<file path="config.mk">
export PLATFORM = ihp-sg13g2
export DESIGN_NAME = stage_sequencer
export DESIGN_NICKNAME = d
export VERILOG_FILES = /design/src/rtl/stage_sequencer.sv
export SDC_FILE = /design/constraint.sdc
export NUM_CORES = 1
export LEC_CHECK = 0
export ABC_AREA = 0
export BUFFER_PORTS_ARGS = -buffer_cell sg13g2_buf_4
export CORE_AREA = 18 18 81 84
export CTS_CLUSTER_SIZE = 4
export DETAILED_ROUTE_END_ITERATION = 6
export DIE_AREA = 0 0 99 102
export PLACE_DENSITY = 0.45
export SETUP_SLACK_MARGIN = 0.15
export SYNTH_ARGS = -nofsm -noshare
export SYNTH_HDL_FRONTEND = slang
export SYNTH_SLANG_ARGS = --single-unit
</file>
<file path="constraint.sdc">
create_clock -name clk -period 1.3 [get_ports clk]
set_clock_uncertainty 0.2 [all_clocks]
set_input_delay 0.065 -clock clk [delete_from_list [all_inputs] [get_ports clk]]
set_output_delay 0.065 -clock clk [all_outputs]
set_load 0.02 [all_outputs]
</file>
<file path="src/rtl/stage_sequencer.sv">
// Stage sequencer: walks an instruction through NUM_STAGES stages with stall/flush/early-done.
// Define STAGE_RETIRE_CNT_EN to build the retired-instruction counter; otherwise it reads 0.
module stage_sequencer #(
    parameter int NUM_STAGES = 5,
    parameter int STAGE_W    = 3,
    parameter int RETIRE_W   = 32
) (
    input  logic                  clk,
    input  logic                  reset,
    input  logic                  stall,
    input  logic                  flush,
    input  logic                  done_early,
    output logic [STAGE_W-1:0]    stage_o,
    output logic [NUM_STAGES-1:0] stage_onehot_o,
    output logic                  last_stage_o,
    output logic                  retire_o,
    output logic [RETIRE_W-1:0]   retire_count_o
);

    if (NUM_STAGES < 1) begin : g_bad_depth
        $error("stage_sequencer: NUM_STAGES must be >= 1");
    end
    if ((2 ** STAGE_W) < NUM_STAGES) begin : g_bad_width
        $error("stage_sequencer: STAGE_W too narrow for NUM_STAGES");
    end

    localparam logic [STAGE_W-1:0] LAST = STAGE_W'(NUM_STAGES - 1);

    logic [STAGE_W-1:0] stage_nxt;
    logic               complete;

    // Completion is lower priority than both flush and stall.
    assign complete = !flush && !stall && (done_early || last_stage_o);

    always_comb begin
        stage_nxt = stage_o;
        if (flush)         stage_nxt = '0;
        else if (stall)    stage_nxt = stage_o;
        else if (complete) stage_nxt = '0;
        else               stage_nxt = stage_o + STAGE_W'(1);
    end

    always_ff @(posedge clk or negedge reset) begin
        if (!reset) begin
            stage_o  <= '0;
            retire_o <= 1'b0;
        end else begin
            stage_o  <= stage_nxt;
            retire_o <= complete;
        end
    end

    assign last_stage_o = (stage_o == LAST);

    always_comb begin
        stage_onehot_o = '0;
        for (int i = 0; i < NUM_STAGES; i++)
            stage_onehot_o[i] = (stage_o == STAGE_W'(i));
    end

`ifdef STAGE_RETIRE_CNT_EN
    always_ff @(posedge clk or negedge reset) begin
        if (!reset)        retire_count_o <= '0;
        else if (complete) retire_count_o <= retire_count_o + RETIRE_W'(1);
    end
`else
    assign retire_count_o = '0;
`endif

endmodule

</file>
* Yosys cells after proc, flatten, opt, wreduce, memory -nomap -nowiden *
Index checks and enable logic that the tools add are counted.

operators by class
  eq/ne operators = 5
  reduce and logical (&&, ||, !) cells = 6
  mux-type cells = 3
  add/sub/neg operators = 1

operators with widths
  cell                                                    number
  two-way mux 3 bit                                       3
  == test 3 x 2 -> 1 bit (second input constant)          2
  adder 3 x 1 -> 3 bit (second input constant)            1
  == test 3 x 1 -> 1 bit (second input constant)          1
  == test 3 bit (second input constant)                   1
  logical NOT 3 bit                                       1
  logical AND 1 bit                                       2
  logical NOT 1 bit                                       2
  inequality test 2 x 1 -> 1 bit (second input constant)  1
  logical OR 1 bit                                        1

word-level totals
  input bits = 5
  bits in registers = 4
  output and inout port bits = 42
  word-level logic and storage cells = 17

* Depth between registers and ports, before layout *
Gate-level depths: netlist (run 1).

  depth in word-level cells = 6
  gate-level depth with buffers = 4
  depth with buffers taken out = 3

* Least setup slack after synthesis (run 1) *
OpenSTA, ideal clock, no wires.

  path type = register to output
  from = reg stage_o[2]
  to = out stage_onehot_o[4]
  setup slack = 0.323 ns
  data arrival time = 0.712 ns
  path buffers = 1
  stages on the path, launching flop included = 4
  required time = 1.035 ns
  path through = dfrbpq_1 > nor2b_2 > and2_1 > buf_1

on the way
  longest elaborated chain between the ends = 1

ends and longest elaborated chain
  element                   line  text
  start: declaration        13    output logic [STAGE_W-1:0] stage_o,
  start signal: assignment  48    stage_o <= stage_nxt;
  == test 3 bit             n/a
  end: declaration          14    output logic [NUM_STAGES-1:0] stage_onehot_o,

Every way passes these cells.

* Worst setup path in the final report (run 1) *
  from = reg stage_o[2]
  to = out last_stage_o

on the way
  longest elaborated chain between the ends = 1

ends and longest elaborated chain
  element           line  text
  == test 3 bit     53    assign last_stage_o = (stage_o == LAST);
  end: declaration  15    output logic last_stage_o,

Every way passes these cells.

==> impl.org, run 1 <==
** GRT
- For this run, the total global-route usage over all layers was measured as 0.0274.
- The initial antenna violation count came to 0.
- The via count of the first global-routing pass was between 300 and 400.
- Maximum number of pins on one net before global-route repair :: 9
- The first global-routing pass estimated 2870 microns of wire.
- The total overflow left after global routing is 0.

** Floorplan
- The floorplan step defined a die boundary enclosing 0.0101 sq mm.
- For this design the top-level I/O count stands at 47.
- Core Box Area :: ~0.0040 sq mm
- Std cell rows :: 17
- Width of the die :: 99 microns
- Initial core utilization :: 0.182
- Overall die height :: 102 microns
- During tapcell insertion the tool placed 0 well taps.

** Setup path
- CP Launch Type :: register
- For the worst flop-to-flop path, the logic depth is 4.
- The most critical setup path has its endpoint at last_stage_o.
- Tracing the worst setup path back leads to its startpoint at stage_o[2].
- Reg-to-Reg Start :: stage_o[0]
- Crit Path Max Fanout :: 7
- WP data arrival :: roughly 790 ps
- Category of the most critical setup path :: reg -> out
- Capture instance of the worst register-to-register path :: stage_o[2]
- Slowest Stage Delay on Critical Path :: roughly 260 ps
- Data required time at the worst endpoint :: around 1000 ps
- Ordered cell list for the critical path :: nor2b_2 -> and2_1 -> buf_4
- Slowest cell on the critical path :: dfrbpq_1
- STA classifies the critical path endpoint as an output pin.
- The setup check on the worst reg-to-reg path leaves a slack of 360 ps.

** Job
- Max-cap violations in this run came to 0.

** Timing
- Max-fanout violation count :: 0
- Post-route worst setup slack :: 246 ps
- The number of slew-limit violations in the final report came to 0.
- Setup violations remaining at the end of the flow were counted as 0.
- Setup repair after global routing left no endpoint under its margin.
- Headroom to the max-slew limit came out at 0.943.
- For the pin with the worst max-slew slack, the measured transition is 142 ps.
- Final Hold Slack :: 221 ps
- The number of hold violations in the final report came to 0.
- The smallest clock period supported by the final layout is computed as 1050 ps.
- Final Cycle Share :: 0.811
- Final sum of negative setup slack :: 0 ps
- Achievable clock frequency :: approximately 0.95 GHz

** Clock tree
- Level count of the clock H-tree :: 1
- Reg clk slew, reported paths :: 30 ps
- Clock latency reported for the late side of the worst-skew pair :: ~140 ps
- TritonCTS clock tree :: built
- The longest clock path from root to sink contains 2 buffers.
- CTS sink count :: 4
- Buffers inserted during clock tree synthesis total 3.
- The tree is rooted in a buf_2.
- In this run the post-CTS setup repair buffer count came out at 0.

** Layout
- Final cell count without fillers :: 87
- Final design instance area without fill :: ~1000 sq um
- Compared with the post-synthesis result, the final layout area differs by 36.5%.
- In the final layout, the share of cells above drive strength 1 is 0.241.
- The net count of the finished layout is 94.
- The repair_antennas step left the layout with diodes totalling 0.

** Drt
- For this run, design rule violations remaining after detail routing come to 0.
- After detailed routing, the number of vias per cell comes to 3.91.
- Initial DRT Pass Iterations :: 2
- After detailed routing, the average wire length per cell comes to 21.8 microns.
- The detail route stage leaves a number of antenna-violating nets equal to 0.
- The detailed router finished its first iteration with 25 violations.
- Final WL :: between 1500 and 2000 microns
- Detailed-route via count :: 340

** Power and ir drop
- Of the total power, the clock network draws 0.227.
- For this design the static power due to leakage is 192 nW.
- Power per standard cell area :: about 340 mW/mm^2
- Worst-case vdd ir drop :: ~640 uV
- The share of total power dissipated in sequential elements is 0.507.
- Net switching power figure :: 0.0000950 W
- Cell Int Power :: 0.000244 W
- Of the total power, the share spent switching nets is 0.280.
- The share of total power dissipated in combinational logic is 0.266.

** Yosys
- The cell area that synthesis handed to floorplanning was 731 sq um.
- For this run, the register share of the synthesized area comes to 0.268.
- Counting instances in the post-synthesis netlist gives the leading cell types as 33 x buf_1, 4 x a21oi_1, 4 x dfrbpq_1.
- Number of distinct library cells after synthesis :: 16
- Number of synthesis warnings :: 1
- Synthesis produced a netlist whose cell count is 66.
- The share of synthesized area in the top cell type comes to 0.328.
- Synthesized flop and latch total :: 4
- Most area-hungry cell type in the Yosys netlist :: buf_1
- For this run, the leading register cell type out of synthesis is dfrbpq_1.
- By area the synthesized netlist is led by buf_1 33%, dfrbpq_1 27%, buf_8 6.5%.
- Average instance area after synthesis :: 11.1 sq um
- Cell with the most instances after synthesis :: buf_1

** Placed design
- Summed over all nets, the half-perimeter wirelength after detailed placement is 1640 microns.
- Quantity of I/O buffers inserted on ports :: 14
- Number of cells after detailed placement :: 80
- Global placer's final weighted congestion :: 0.535
- Pre-CTS setup slack :: between 300 and 400 ps
- Summing all placed instances gives a cell area of 902 sq um.

** Min path
- Worst hold path stage count :: 3
- The tightest min-delay check is of the reg -> reg type.

** Outcome
- The flow ran to the end, and the final reports show no timing, DRC or antenna violations.
-- metal layers --
layer	track usage	up-vias	wire, microns
Metal3	0.0461	2	1010
Metal2	0.0654	151	875
Metal5	0	-	0
Metal1	-	187	-
Metal4	0	0	6
-- worst min path at each step --
stage	from	end	slack [ps]
after floorplan	flush	stage_o[0]	-80
after global placement	flush	stage_o[0]	8
after detailed placement	flush	stage_o[1]	10
after CTS	flush	stage_o[1]	240
after global routing	stage_o[0]	stage_o[0]	250
final	stage_o[0]	stage_o[0]	220
-- worst max-delay path, delay by kind of cell, from the launching register on --
family | cells | cell delay (ps)
and+or+nand+nor | 2 | 290
DFF | 1 | 260
buffers and inverters | 1 | 110
-- flip-flops by register name (all words and copies together), names as in the netlist --
signal and flops:
stage_o 3, retire_o 1
-- layout by cell type (no fill, tap or decap), drive strengths merged --
cell type,instances
tielo,32
buf,21
nor2b,5
a21oi,4
dlygate4sd3,4
dfrbpq,4
inv,3
and2,3
nor3,3
nand2,2
a22oi,2
or4,1
nor2,1
nand3,1
xor2,1
-- power by group through the flow --
stage	Sequential [W]	Combinational (W)	Clock [W]
final	0.000172	0.0000902	0.0000772
after floorplan	0.000176	0.0000744	0
after global routing	0.000172	0.0000994	0.0000834
after global placement	0.000173	0.0000776	0
after detailed placement	0.000173	0.0000780	0
after CTS	0.000172	0.0000857	0.0000783
-- kinds of logic after synthesis --
logic type | after synthesis | synth area share
AND/OR/NAND/NOR | 16 | 0.208
other | 1 | 0.00993
AO/OA/AOI/OAI | 6 | 0.0793
flip-flops | 4 | 0.268
XOR/XNOR | 1 | 0.0199
buffers and inverters | 38 | 0.414
-- cell type report --
cell class	instances	area, sq um
inverter	3	16.3
sequential	4	196
timing repair buffer	22	301
clock buffer	3	27.2
tie	32	232
fill	291	3010
multi-input combinational	23	225
-- per-stage QoR --
stage                      util  power [W]
after floorplan               -   0.000250
after global placement    0.225   0.000251
after global routing      0.249   0.000355
after detailed placement  0.225   0.000251
after CTS                 0.248   0.000336
final                     0.249   0.000339
-- repair_timing --
item / in CTS / in global routing
hold buffers: 4 / 0
hold endpoints to repair: 8 / 0
endpoints found under the setup margin: 0 / 3
gates resized for setup: 0 / 2
Note: power is estimated with default switching activity, not from simulation.
==> run 2, diff against run 1 <==
Settings changed: ABC_AREA 0 to 1, PLACE_DENSITY 0.45 to 0.43.
Clock period 1.3 ns to 1.1 ns, I/O delays scaled along.
==> run 2 against run 1 <==
Net effect: via count shrank 11%; global-route usage is 0.31 points lower; cell count rose by 1.1%; highest routed layer is now Metal3; largest power group unchanged; worst setup slack worse by 58 ps; flip-flop and latch count stayed put; register-to-register slack got worse by 140 ps; combinational power is 16% higher; design area grew 1.3%; clock power rose by 12%; largest cell class unchanged; synthesized area fell by 8.9%.
==> impl.org, run 2 <==
** Outcome
- Status :: complete, no violations

** Clock tree
- Clock-pin slew was measured on the worst setup and hold paths at 30 ps.
- Clock root cell :: buf_2
- The tree built by TritonCTS fans out to 4 sinks.
- Clock latency reported for the late side of the worst-skew pair :: 130 ps
- TritonCTS clock tree :: built
- Maximum count of clock buffers along a single path :: 2
- CTS built an H-tree with a depth of 1.
- The number of clock buffers added by TritonCTS is 3.

** Power and ir drop
- Dividing total power by cell area gives a power density of 395 mW/mm^2.
- Proportion of power drawn by combinational gates :: 0.264
- Switching portion of total power :: 0.269
- Worst-case vdd ir drop :: 2470 uV
- For this design the total switching power over the nets is 0.000107 W.
- Relative contribution of the clock network to total power :: 0.217
- The internal portion of the total power is 0.000292 W.
- Share of total power in sequential cells :: 0.519
- Reported leakage power :: 189 nW

** Drt
- After detailed routing, the average wire length per cell comes to 20.9 microns.
- Vias per cell :: 3.44
- Detailed-routing wirelength on Metal2 :: 939 microns
- After detailed routing, the number of remaining DRC violations is 0.
- In this run the top signal layer used is Metal3.
- Summed over all nets, wire length on Metal3 after detailed routing comes to 899 microns.
- Metal4 wire len :: 0 microns
- Detailed-route via count :: 303
- Before antenna repair, the detailed router went through 2 iterations.
- Final WL :: 1840 microns
- Number of DRC markers in iteration 0 :: 5
- The count of nets left with antenna violations once routing finished came out at 0.

** Min path
- Hold Path Origin :: stall
- Hold WC Path Type :: in -> reg
- The path with the worst hold slack has its endpoint at stage_o[0].
- The worst hold path was traced through 5 stages.

** Setup path
- The worst setup path is launched from a register.
- Worst reg-to-reg setup slack :: 220 ps
- The slowest stage of the critical path is the dfrbpq_2 cell.
- The worst setup path is of the reg -> out kind.
- Slowest Stage Delay on Critical Path :: 220 ps
- Ordered cell list for the critical path :: inv_1 -> nor3_1 -> buf_4
- The critical path contains buffers and inverters numbering 2 combined.
- Data required time at the worst endpoint :: roughly 840 ps
- For the worst flop-to-flop path, the logic depth is 6.
- The cell family contributing the most delay on the critical path is flip-flops.
- In this run the critical register-to-register path is launched from stage_o[0].
- In this run the critical register-to-register path is captured at stage_o[2].
- The worst setup path is captured at an output pin.
- Of all nets on the critical path, the largest fanout is 7.
- WP data arrival :: 660 ps

** Placed design
- Routability-driven placement finished with a final weighted congestion of 0.523.
- After legalization and detailed placement, the total HPWL measured 1570 microns.
- Quantity of I/O buffers inserted on ports :: 14

** GRT
- GRT Resource Usage Total :: 0.0243
- Overflow after GRT :: 0
- The via count of the first global-routing pass is 332.
- First-pass GRT wire length :: between 2000 and 3000 microns
- The initial antenna violation count came to 0.
- Maximum number of pins on one net before global-route repair :: 9

** Timing
- The number of max-fanout violations in the final report is 0.
- Setup Viol. Count Final :: 0
- The number of hold violations in the final report is 0.
- Setup repair after global routing missed its margin :: yes
- Shortest period the worst path allows :: 912 ps
- Final Hold Slack :: 25.0 ps
- Rel. slew slack :: 0.956
- Final sum of negative setup slack :: 0 ps
- Transition time at the pin with the least slew margin :: 110 ps
- Static timing analysis puts the maximum clock frequency at roughly 1.1 GHz.
- The number of slew-limit violations in the final report is 0.
- Final Cycle Share :: 0.829

** Yosys
- Synthesis inferred 4 register bits.
- Most area-hungry cell type in the Yosys netlist :: buf_1
- Number of distinct library cells after synthesis :: 13
- Most common library cells after synthesis :: 33 x buf_1, 10 x nand2_1, 4 x dfrbpq_1, 4 x inv_1, 3 x nor3_1
- Cell with the most instances after synthesis :: buf_1
- In this run the cell area of the synthesized design comes to around 670 sq um.
- Leading cell types by total area after synthesis :: buf_1 36%, dfrbpq_1 29%, nand2_1 11%
- Number of cells produced by synthesis :: between 60 and 70
- Of the synthesized area, sequential elements account for 0.294.
- Number of synthesis warnings :: 1
- A synthesized cell averages 10.2 sq um.
- The most used flip-flop cell after synthesis is dfrbpq_1.
- Of the post-synthesis cell area, the dominant cell type holds 0.360.

** Layout
- Number of flip-flops in the largest register :: 3
- After the last flow step, the layout net total stands at 95.
- Largest register by flop count :: stage_o
- In the final layout, the registers with the most flip-flops are stage_o: 3 flops, retire_o: 1 flops.
- Relative area change from synthesis to final layout :: 51.8%
- In the layout the commonest cells are 32 x tielo, 13 x buf_4, 8 x nand2_1.
- Diodes inserted :: 0
- The library cell used most frequently in the layout, excluding fill and tap cells, is tielo.
- In the final layout, the share of cells above drive strength 1 is 0.318.

** Floorplan
- The die covers 0.0101 sq mm.
- Overall die height :: 102 microns
- 47 I/O pins were placed.
- The flow inserted 0 tap cells.
- For this configuration, the core starts out at a cell density of 0.166.
- The die is 99 microns wide.
- Core Box Area :: about 0.004 sq mm
- After floorplanning, the core was divided into 17 placement rows.

** Job
- Number of violations of the max-capacitance limit :: 0
run 2: cell count changes after synthesis, moves of 2 or more:
cell | previous run | this run
nand2_1 | 2 | 10
a21oi_1 | 4 | 0
a22oi_1 | 2 | 0
and2_1 | 3 | 1
buf_8 | 2 | 0
nand2_2 | 0 | 2
run 2: stage by stage:
stage	setup slack (ps)	power [W]	utilization	instances	cell area (sq um)
after floorplan	204	0.000289	-	96	891
after global placement	187	0.000291	0.213	77	855
after detailed placement	196	0.000290	0.213	77	855
after CTS	145	0.000386	0.238	84	953
after global routing	132	0.000419	0.252	88	1010
final	188	0.000399	0.252	88	1010
run 2: power groups by stage:
stage,clock network [W],logic [W],registers [W]
after floorplan,0,0.0000796,0.000209
after global routing,0.0000974,0.000115,0.000207
after detailed placement,0,0.0000830,0.000207
final,0.0000867,0.000105,0.000207
after CTS,0.0000877,0.0000920,0.000207
after global placement,0,0.0000838,0.000207
run 2: how the worst max path moves through the flow:
stage                              endpoint  cells past startpoint        from
final                     stage_onehot_o[1]                      3  stage_o[0]
after global routing      stage_onehot_o[4]                      4  stage_o[0]
after CTS                 stage_onehot_o[4]                      4  stage_o[1]
after detailed placement         stage_o[2]                      6  stage_o[0]
after global placement           stage_o[2]                      4  stage_o[0]
after floorplan                  stage_o[2]                      4  stage_o[0]
run 2: metal layers:
layer / vias to the layer above / global-route usage
Metal1: 179 / -
Metal2: 124 / 0.0559
Metal3: 0 / 0.0424
Metal4: 0 / 0
Metal5: - / 0
run 2: worst register-to-register path, stage delays in order, from the launching register on:
cell,delay [ps]
dfrbpq_2,220
nor2_2,60
nand2_2,40
nand2_2,60
nor2b_2,80
nand2_1,60
nand2_1,30
run 2: final cells by class:
cell class / count / area [sq um]
inverters: 4 / 23.6
fillers: 305 / 3000
clock buffers: 3 / 27.2
multi-input cells: 23 / 212
repair buffers: 22 / 314
flip-flops and latches: 4 / 201
tie cells: 32 / 232
run 2: logic make-up after synthesis:
family | synth area share
buffers and inverters | 0.392
flip-flops | 0.294
other | 0.0109
AND/OR/NAND/NOR | 0.281
XOR/XNOR | 0.0218
run 2: what timing repair did:
item | 4_1_cts | 5_1_grt
gates resized for setup | 2 | 7
setup buffers | 0 | 3
endpoints found under the setup margin | 2 | 9
hold buffers | 4 | 1
hold endpoints to repair | 8 | 3
pin swaps | 0 | 3
